$ cat config.mk
export PLATFORM = asap7
export DESIGN_NAME = winograd_filter_xform_ctrl
export DESIGN_NICKNAME = d
export VERILOG_FILES = /design/src/rtl/winograd_pkg.sv /design/src/rtl/winograd_filter_xform_ctrl.sv
export SDC_FILE = /design/constraint.sdc
export NUM_CORES = 1
export LEC_CHECK = 0
export BUFFER_PORTS_ARGS = -buffer_cell BUFx2_ASAP7_75t_R
export CAP_MARGIN = 0
export CORE_UTILIZATION = 31
export CORNER = BC
export CTS_BUF_LIST = BUFx8_ASAP7_75t_R
export DETAILED_ROUTE_END_ITERATION = 16
export GPL_TIMING_DRIVEN = 0
export PLACE_DENSITY = 0.67
export SLEW_MARGIN = 20
export SYNTH_ARGS = -nofsm -noshare
export SYNTH_HDL_FRONTEND = slang
export SYNTH_SLANG_ARGS = --single-unit
$ cat constraint.sdc
# times in ps, capacitances in fF
create_clock -name clk -period 350 [get_ports clk]
set_input_delay 35 -clock clk [delete_from_list [all_inputs] [get_ports clk]]
set_output_delay 35 -clock clk [all_outputs]
set_load 2 [all_outputs]
$ cat src/rtl/winograd_pkg.sv
// winograd_pkg: shared widths, read latency and FSM state encoding for the Winograd filter-transform controller
package winograd_pkg;
    localparam int FILT_W  = 72;
    localparam int XFORM_W = 128;
    localparam int RD_LAT  = 1;
    typedef enum logic [2:0] {S_IDLE, S_RD, S_CAP, S_XF, S_WR, S_DONE} state_t;
endpackage

$ cat src/rtl/winograd_filter_xform_ctrl.sv
// winograd_filter_xform_ctrl: streams 3x3 filters from SRAM through the external Winograd transform into the transformed-filter buffer
module winograd_filter_xform_ctrl
    import winograd_pkg::*;
#(
    parameter int ADDR_W = 10,
    parameter int CNT_W  = 8
) (
    input  logic               clk,
    input  logic               rstn,
    input  logic               start,
    input  logic               abort,
    input  logic [CNT_W-1:0]   num_filters,
    input  logic [ADDR_W-1:0]  rd_base,
    input  logic [ADDR_W-1:0]  wr_base,
    output logic               rd_en,
    output logic [ADDR_W-1:0]  rd_addr,
    input  logic [FILT_W-1:0]  rd_data,
    output logic [FILT_W-1:0]  xf_filter,
    input  logic [XFORM_W-1:0] xf_result,
    output logic               wr_valid,
    input  logic               wr_ready,
    output logic [ADDR_W-1:0]  wr_addr,
    output logic [XFORM_W-1:0] wr_data,
    output logic               busy,
    output logic               done
);
    state_t             state;
    logic [CNT_W-1:0]   n;
    logic [CNT_W-1:0]   idx;
    logic [ADDR_W-1:0]  rb;
    logic [ADDR_W-1:0]  wb;
    logic [CNT_W-1:0]   idx_nx;

    assign idx_nx = idx + CNT_W'(1);

    // rd_data arrives RD_LAT cycle after the RD strobe, so it is captured on leaving CAP
    always_ff @(posedge clk or negedge rstn) begin
        if (!rstn) begin
            state     <= S_IDLE;
            n         <= '0;
            idx       <= '0;
            rb        <= '0;
            wb        <= '0;
            rd_en     <= 1'b0;
            rd_addr   <= '0;
            xf_filter <= '0;
            wr_valid  <= 1'b0;
            wr_addr   <= '0;
            wr_data   <= '0;
            busy      <= 1'b0;
            done      <= 1'b0;
        end else begin
            rd_en <= 1'b0;
            done  <= 1'b0;
            if (abort && state != S_IDLE) begin
                state    <= S_IDLE;
                wr_valid <= 1'b0;
                busy     <= 1'b0;
            end else begin
                case (state)
                    S_IDLE: if (start) begin
                        n    <= num_filters;
                        rb   <= rd_base;
                        wb   <= wr_base;
                        idx  <= '0;
                        busy <= 1'b1;
                        if (num_filters != '0) begin
                            state   <= S_RD;
                            rd_en   <= 1'b1;
                            rd_addr <= rd_base;
                        end else begin
                            state <= S_DONE;
                            done  <= 1'b1;
                        end
                    end
                    S_RD:  state <= S_CAP;
                    S_CAP: begin
                        xf_filter <= rd_data;
                        state     <= S_XF;
                    end
                    S_XF: begin
                        wr_data  <= xf_result;
                        wr_addr  <= wb + ADDR_W'(idx);
                        wr_valid <= 1'b1;
                        state    <= S_WR;
                    end
                    S_WR: if (wr_ready) begin
                        wr_valid <= 1'b0;
                        if (idx == n - CNT_W'(1)) begin
                            state <= S_DONE;
                            done  <= 1'b1;
                        end else begin
                            idx     <= idx_nx;
                            state   <= S_RD;
                            rd_en   <= 1'b1;
                            rd_addr <= rb + ADDR_W'(idx_nx);
                        end
                    end
                    S_DONE: begin
                        state <= S_IDLE;
                        busy  <= 1'b0;
                    end
                    default: state <= S_IDLE;
                endcase
            end
        end
    end
endmodule

==> results by group, run 1 <==
Outcome
  – Result of the run: finished with violations
  – Violations in the final reports: negative setup slack

Layout
  – Number of antenna cells inserted: 0
  – Net count, final: between 2000 and 3000
  – Share of the core filled with cells: 0.460
  – Fraction of layout cells with a size suffix above 1: 0.481
  – Filler cells: between 2000 and 3000
  – Area delta synth->final: 47.1%

Logic synthesis
  – Most frequently used flop master after synthesis: DFFASRHQNx1_ASAP7_75t_R
  – Library cell occupying the most area in the post-synthesis netlist: DFFASRHQNx1_ASAP7_75t_R
  – Cell area after synthesis: 182 sq um
  – Async SR Flop Fraction: 1.00
  – Largest cells by area after synthesis: DFFASRHQNx1_ASAP7_75t_R 55%, AO21x1_ASAP7_75t_R 12%, AND2x2_ASAP7_75t_R 6.8%, INVx1_ASAP7_75t_R 6.0%, NOR2x1_ASAP7_75t_R 5.2%
  – Number of synthesized register bits: 263
  – Count of warnings emitted by yosys: 1
  – Share of the synthesized area in the top cell type: 0.548
  – Cells after synthesis: 1271
  – Count of different cell masters after synthesis: 41
  – Post-Synthesis Mean Instance Area: approximately 0.14 sq um
  – Seq/Total Area, Yosys: 0.548

Clock tree
  – Clock sink count: roughly 260
  – TritonCTS Buffers: 34
  – Depth of the CTS H-tree: 2
  – Clk Tree Root Cell: BUFx8_ASAP7_75t_R
  – Reg clk slew, reported paths: between 10 and 15 ps
  – Clock latency of the later-clocked register in the worst-skew pair: 63 ps
  – TritonCTS clock tree: done
  – Max Root-Sink Buffers: 3

Timing
  – Min cycle time layout: between 300 and 400 ps
  – Actual slew at the worst max-slew pin: roughly 220 ps
  – Final critical-path setup slack: -0.914 ps
  – Part of the cycle the worst path needs: 1.00
  – Clock skew: around 4.5 ps
  – Fmax: ~2800 MHz
  – Count of final max-slew check failures: 0
  – Final Hold Fails: 0
  – RSZ-0062 raised after global routing: true
  – Final setup violation count: 1
  – Max-slew headroom at the worst pin: 0.306

GRT
  – Global route overflow: 0
  – Maximum number of pins on one net before global-route repair: 93
  – Via count of the first global-routing pass: around 15000
  – GRT Resource Usage Total: 0.0901
  – First-pass GRT wire length: 8.03 mm

Setup path
  – Slowest cell on the critical path: DFFASRHQNx1_ASAP7_75t_R
  – Type of destination of the critical path: flop
  – Ordered cell list for the critical path: BUFx6f, BUFx3, NOR3x2, OR2x2, FAx1, INVx1, FAx1, INVx1, AO32x1, OR3x1, OA21x2, AND2x2, OA222x2, XNOR2x2, OA211x2
  – Crit path required time: ~400 ps
  – Signal arrival time at the worst endpoint: roughly 400 ps
  – Delay of the slowest critical-path stage: 45 ps
  – Critical path class: flop to flop
  – Critical-path maximum fanout: 7
  – Crit path launch type: flop

Detailed routing
  – DRC violation count after routing: 0
  – Routed via count divided by cell count: 6.12
  – Length of the first detailed-routing pass in iterations: 6
  – Mean routed wirelength per cell: a little over 2 um
  – Count of vias placed by the detailed router: roughly 16000
  – Violation count after the first detailed-route iteration: 269
  – Post-Route WL: 5.19 mm
  – Sum of routed wire segments on M2: around 1.8 mm
  – M3 wire len: about 2.6 mm
  – M4 layer wire length in the routed design: around 480 um
  – Routed Antenna Nets: 0

Die
  – Boundary pin count: between 400 and 500
  – Total die area: about 690 sq um
  – Die height: 26.2 um
  – Die outline width: 26.2 um
  – Core Rows: just under 90
  – Core Region: around 580 sq um
  – Effective utilization at floorplan: 0.313

Hold path
  – Hold Path Class: input port to flop

Place
  – GPL Wtd Cong: between 0.5 and 0.6
  – Count of buffers from port buffering: ~460
  – HPWL after detailed placement: about 3.8 mm

Pwr
  – Maximum resistive drop on vdd: between 4 and 5 mV
  – Total power per unit cell area: ~23000 nW/um^2
  – Lkg Pwr: between 100 and 150 nW
  – Overall power consumption: ~6 mW

Job
  – Max-cap viol count: 0
-- registers in the layout, summed over array words and instances (netlist names) --
name       count
wr_valid       1
busy           1
done           1
wr_addr       10
rd_addr       10
wb            10
state          3
wr_data      128
n              8
rb            10
idx            8
rd_en          1
xf_filter     72
-- through the flow --
step                      std cells  area (sq um)  hold WS (ps)  setup TNS, ps  setup slack, ps
after floorplan                1533           193          18.1          -6.42            -6.42
after global placement         2167           232          47.6          -6006            -48.8
after detailed placement       2170           233          39.3          -30.8            -29.5
after CTS                      2570           267         0.980          -10.2            -10.2
after global routing           2573           268          1.34          -11.8            -11.8
final                          2573           268          5.71         -0.914           -0.914
-- layout make-up --
cell class                      count  area (sq um)  area share
Sequential cell                   263          99.7       0.373
Clock inverter                     13          1.08     0.00403
Buffer                             70          5.45      0.0204
Inverter                          249          10.9      0.0409
Tie cell                          263          11.5      0.0430
Tap cell                          178          5.19      0.0194
Clock buffer                       47          8.22      0.0307
Timing Repair Buffer              802          59.5       0.222
Multi-Input combinational cell    688          66.0       0.247
-- routing by layer --
| layer | vias up | global-route usage |
|---|---|---|
| M1 | 5853 | - |
| M2 | 8439 | 0.193 |
| M3 | 1101 | 0.189 |
| M4 | 347 | 0.0237 |
| M5 | 2 | 0.0342 |
| M6 | 0 | 0 |
| M7 | - | 0 |
-- cells in the mapped netlist (all sizes together) (7+ instances only) --
cell and number:
AND2 143, AND3 13, AO21 254, BUF 70
DFFASRHQN 263, INV 249, MAJ 8, NAND2 23
NOR2 108, OA21 22, OAI21 8, OR2 11
OR3 14, OR4 7, XNOR2 24, XOR2 8
-- worst paths after layout --
check	start	endpoint	slack, ps	cells past startpoint
max in group asynchronous	rstn	xf_filter[44]$_DFFE_PN0P_	219	5
worst max-delay path	idx[0]$_DFFE_PN0P_	rd_addr[8]$_DFFE_PN0P_	-0.9	15
min in group asynchronous	rstn	wr_data[12]$_DFFE_PN0P_	8	4
worst min-delay path	abort	state[1]$_DFFE_PN0P_	6	3
worst min register to register	wr_data[119]$_DFFE_PN0P_	wr_data[119]$_DFFE_PN0P_	48	2
worst max register to register	idx[0]$_DFFE_PN0P_	rd_addr[8]$_DFFE_PN0P_	-0.9	15
-- cell families after synthesis --
| group | Yosys count | share of synthesized area |
|---|---|---|
| adders and majority gates | 14 | 0.0125 |
| buffers and inverters | 319 | 0.0894 |
| xor gates and xnor gates | 32 | 0.0284 |
| DFF | 263 | 0.548 |
| other | 1 | 0.000240 |
| AOI/OAI and AO/OA | 306 | 0.155 |
| and+or+nand+nor | 336 | 0.166 |
-- critical path: cells and delay by family (launching register included) --
family,cells,cell delay [ps]
xor gates and xnor gates,1,20
DFF,1,45
buffers and inverters,4,65
AOI/OAI and AO/OA,4,84
adders and majority gates,2,46
and+or+nand+nor,4,75
-- power breakdown --
group          total [mW]  internal (mW)  switching, mW
Clock                1.06          0.618          0.437
Sequential           2.18           1.88          0.302
Combinational        2.83           1.42           1.41
-- timing repair --
action | CTS | global route
setup endpoints to repair | 2 | 2
cloned | 0 | 0
setup buffers | 9 | 3
hold buffers | 331 | 0
pin swaps | 8 | 3
endpoints found under the hold margin | 276 | 0
resized for setup | 6 | 1
-- layout by cell type, fill, tap and decap left out, types with 22 or more instances in the layout --
master / n
AND2x2_ASAP7_75t_R: 142
AO21x1_ASAP7_75t_R: 253
BUFx2_ASAP7_75t_R: 848
BUFx8_ASAP7_75t_R: 48
DFFASRHQNx1_ASAP7_75t_R: 263
INVx1_ASAP7_75t_R: 251
NAND2x1_ASAP7_75t_R: 23
NOR2x1_ASAP7_75t_R: 108
OA21x2_ASAP7_75t_R: 22
TIEHIx1_ASAP7_75t_R: 263
XNOR2x2_ASAP7_75t_R: 22
Note: power is estimated with default switching activity, not from simulation.
==> run 2: changes to the inputs <==
--- a/config.mk
+++ b/config.mk
@@ -9,10 +9,10 @@
 export CAP_MARGIN = 0
 export CORE_UTILIZATION = 31
 export CORNER = BC
-export CTS_BUF_LIST = BUFx8_ASAP7_75t_R
 export DETAILED_ROUTE_END_ITERATION = 16
 export GPL_TIMING_DRIVEN = 0
 export PLACE_DENSITY = 0.67
+export REMOVE_ABC_BUFFERS = 1
 export SLEW_MARGIN = 20
 export SYNTH_ARGS = -nofsm -noshare
 export SYNTH_HDL_FRONTEND = slang
==> run 2 against run 1 <==
  * The flow still finishes with violations (negative setup slack)
  * Sequential power is essentially flat
  * Maximum frequency shrank 0.46%
  * Cell count fell by 1.2%
  * Setup slack got worse by 1.6 ps
  * Non-clock buffer count rose by 2
  * Register-to-register slack got worse by 2 ps
  * Final area is 0.31% lower
  * Count of clock-buffer cells in the layout fell by 27
  * Worst hold slack worse by 1.2 ps
==> results by group, run 2 (synthesis results as in run 1) <==
Hold path
  – Worst hold path cell count: 4 (+1)
  – Hold Path Class: input port to flop

Detailed routing
  – Mean routed wirelength per cell: 1.90 um (-5.8%)
  – Count of vias placed by the detailed router: 15400 (-2.1%)
  – Post-Route WL: 4.84 mm (-6.9%)
  – DRC violation count after routing: 0 (unchanged)
  – Routed Antenna Nets: 0 (unchanged)
  – Violation count after the first detailed-route iteration: 331 (+23%)
  – Length of the first detailed-routing pass in iterations: 5 (-1)
  – Routed via count divided by cell count: 6.06 (-0.94%)

Die
  – Core Region: 581 sq um (unchanged)
  – Boundary pin count: 457 (unchanged)
  – Total die area: 688 sq um (unchanged)
  – Die outline width: 26.2 um (unchanged)
  – Die height: 26.2 um (unchanged)
  – Effective utilization at floorplan: 0.313 (unchanged)
  – Core Rows: 89 (unchanged)

Pwr
  – Combinational share of power: 0.484 (+0.018)
  – Int Pwr: 3.82 mW (-2.6%)
  – Lkg Pwr: 133 nW (about the same)
  – Maximum resistive drop on vdd: 6.35 mV (+30%)
  – Sw Ratio: 0.358 (+0.00399)
  – Proportion of power drawn by flip-flops and latches: 0.371 (+0.011)
  – Overall power consumption: 5.95 mW (-2.0%)
  – Total power per unit cell area: 22300 nW/um^2 (-1.7%)
  – Portion of total power attributed to the clock network: 0.146 (-0.028)
  – Sw Pwr: 2.13 mW (-0.87%)

Layout
  – Top reg by flops: wr_data
  – Largest registers ranked by flip-flop count: wr_data: 128 flops, xf_filter: 72 flops
  – Most frequent standard cell in the layout excluding fill and tap cells: BUFx2_ASAP7_75t_R
  – Net count, final: 2594 (-0.61%)
  – Top library cells by usage in the layout, fill and taps aside: 845 x BUFx2_ASAP7_75t_R, 263 x DFFASRHQNx1_ASAP7_75t_R, 263 x TIEHIx1_ASAP7_75t_R
  – Largest register FFs: 128 (unchanged)
  – Filler cells: 2565 (-5.4%)
  – Number of antenna cells inserted: 0 (unchanged)
  – FF+latch area: 99.7 sq um (unchanged)
  – Multi-input gate area in the final layout: 66.3 sq um (+0.46%)
  – Fraction of layout cells with a size suffix above 1: 0.478 (-0.00320)
  – Area delta synth->final: 46.7%
  – Post-route insts no fill: 2543 (-1.2%)

Timing
  – RSZ-0062 raised after global routing: true
  – Final setup violation count: 1 (unchanged)
  – Actual slew at the worst max-slew pin: 233 ps (+11.0 ps)
  – Min cycle time layout: 353 ps (+1.62 ps)
  – Final Hold Fails: 0 (unchanged)
  – Part of the cycle the worst path needs: 1.01 (+0.00462)
  – Clock skew: 6.69 ps (+2.18 ps)
  – Final critical-path setup slack: -2.53 ps (-1.62 ps)
  – Count of final max-slew check failures: 0 (unchanged)
  – Max-slew headroom at the worst pin: 0.272 (-0.0344)
  – Fmax: 2840 MHz (-0.46%)

Clock tree
  – TritonCTS Buffers: 16 (-53%)
  – TritonCTS clock tree: done
  – Reg clk slew, reported paths: 15 ps (+3 ps)
  – Clock sink count: 263 (unchanged)
  – Clock latency of the later-clocked register in the worst-skew pair: 66 ps (+2 ps)
  – Depth of the CTS H-tree: 1 (-1)
  – Max Root-Sink Buffers: 3 (unchanged)
  – Clk Tree Root Cell: BUFx8_ASAP7_75t_R

GRT
  – GRT Resource Usage Total: 0.0827 (-0.00739)
  – Via count of the first global-routing pass: 14700 (-3.7%)
  – Global route overflow: 0 (unchanged)
  – First-pass GRT wire length: 7.57 mm (-5.7%)
  – Maximum number of pins on one net before global-route repair: 85 (-8.6%)

Setup path
  – Number of cells traversed by the worst register-to-register path: 15 (unchanged)
  – Signal arrival time at the worst endpoint: 402 ps (about the same)
  – Type of destination of the critical path: flop
  – Crit path required time: 399 ps (about the same)
  – Critical-path maximum fanout: 4 (-3)
  – Slowest cell on the critical path: DFFASRHQNx1_ASAP7_75t_R
  – Ordered cell list for the critical path: BUFx3, XNOR2x2, FAx1, INVx1, FAx1, INVx1, FAx1, INVx1, AO32x1, OR3x1, OA21x2, AND2x2, OA222x2, XNOR2x2, OA211x2
  – Delay of the slowest critical-path stage: 44 ps (about the same)
  – Crit path launch type: flop
  – Critical path class: flop to flop

Place
  – HPWL after detailed placement: 3.35 mm (-13%)
  – Post-Place Cells: 2107 (-2.9%)
  – GPL Wtd Cong: 0.565 (-3.6%)
  – Count of buffers from port buffering: 456 (unchanged)
  – Worst-case setup slack after placement: -42.9 ps (-13.4 ps)

Outcome
  – Result of the run: finished with violations
  – Violations in the final reports: negative setup slack

Job
  – Max-cap viol count: 0 (unchanged)
-- run 2: cell types whose count changed in the layout (fill, tap and decap cells not counted), moves of 3 or more --
cell                 delta
BUFx8_ASAP7_75t_R      -42
BUFx16f_ASAP7_75t_R    +21
BUFx6f_ASAP7_75t_R      -4
INVx1_ASAP7_75t_R       -4
BUFx2_ASAP7_75t_R       -3
BUFx3_ASAP7_75t_R       +3
-- run 2: repair_timing --
item,in CTS,in global routing
cloned,0,0
endpoints found under the setup margin,12,10
hold buffers,389,0
resized for setup,2,1
setup buffers,11,8
endpoints found under the hold margin,276,0
pin swaps,7,2
-- run 2: layer usage --
metal / up-vias / GRT usage / routed length [um]
M7: - / 0 / 0
M1: 5807 / - / -
M3: 1081 / 0.172 / 2350
M2: 8247 / 0.179 / 1650
M6: 0 / 0 / 0
M4: 277 / 0.0269 / 566
M5: 0 / 0.0271 / 269
-- run 2: final timing paths --
check | slack (ps) | startpoint | to
max in group asynchronous | 251 | rstn | wr_data[26]$_DFFE_PN0P_
min | 5 | xf_result[31] | wr_data[31]$_DFFE_PN0P_
min in group asynchronous | 6 | rstn | wb[0]$_DFFE_PN0P_
max reg2reg | -3 | idx[0]$_DFFE_PN0P_ | rd_addr[8]$_DFFE_PN0P_
min reg2reg | 48 | wr_data[36]$_DFFE_PN0P_ | wr_data[36]$_DFFE_PN0P_
max | -3 | idx[0]$_DFFE_PN0P_ | rd_addr[8]$_DFFE_PN0P_
-- run 2: through the flow --
stage                     TNS [ps]  hold WS, ps  instance area (sq um)  utilization
final                        -2.53         4.56                    267        0.459
after floorplan             -15832         18.1                    188            -
after CTS                    -8.39      0.00159                    266        0.457
after global routing         -13.2        0.636                    267        0.459
after detailed placement      -250         41.0                    230        0.396
after global placement      -40838         47.5                    226        0.389
-- run 2: layout make-up --
class,instances,area share
multi-input combinational,688,0.249
timing repair buffer,874,0.250
sequential,263,0.374
inverter,249,0.0409
tap,178,0.0195
tie,263,0.0431
clock inverter,8,0.00421
clock buffer,20,0.0204
-- run 2: worst max-delay path, delay by kind of cell (launching register included) --
family / cells / cell delay, ps
XOR/XNOR: 2 / 48
flip-flops: 1 / 44
buffers and inverters: 4 / 61
adder cells (fa/ha/maj): 3 / 60
AND/OR/NAND/NOR: 2 / 35
AO/OA/AOI/OAI: 4 / 85
-- run 2: power groups by stage --
stage | clock network (mW) | registers [mW] | logic (mW)
after floorplan | 0 | 2.20 | 1.88
after global placement | 0 | 2.25 | 2.71
after detailed placement | 0 | 2.24 | 2.63
after CTS | 0.887 | 2.21 | 2.85
after global routing | 0.919 | 2.23 | 3.00
final | 0.866 | 2.20 | 2.88
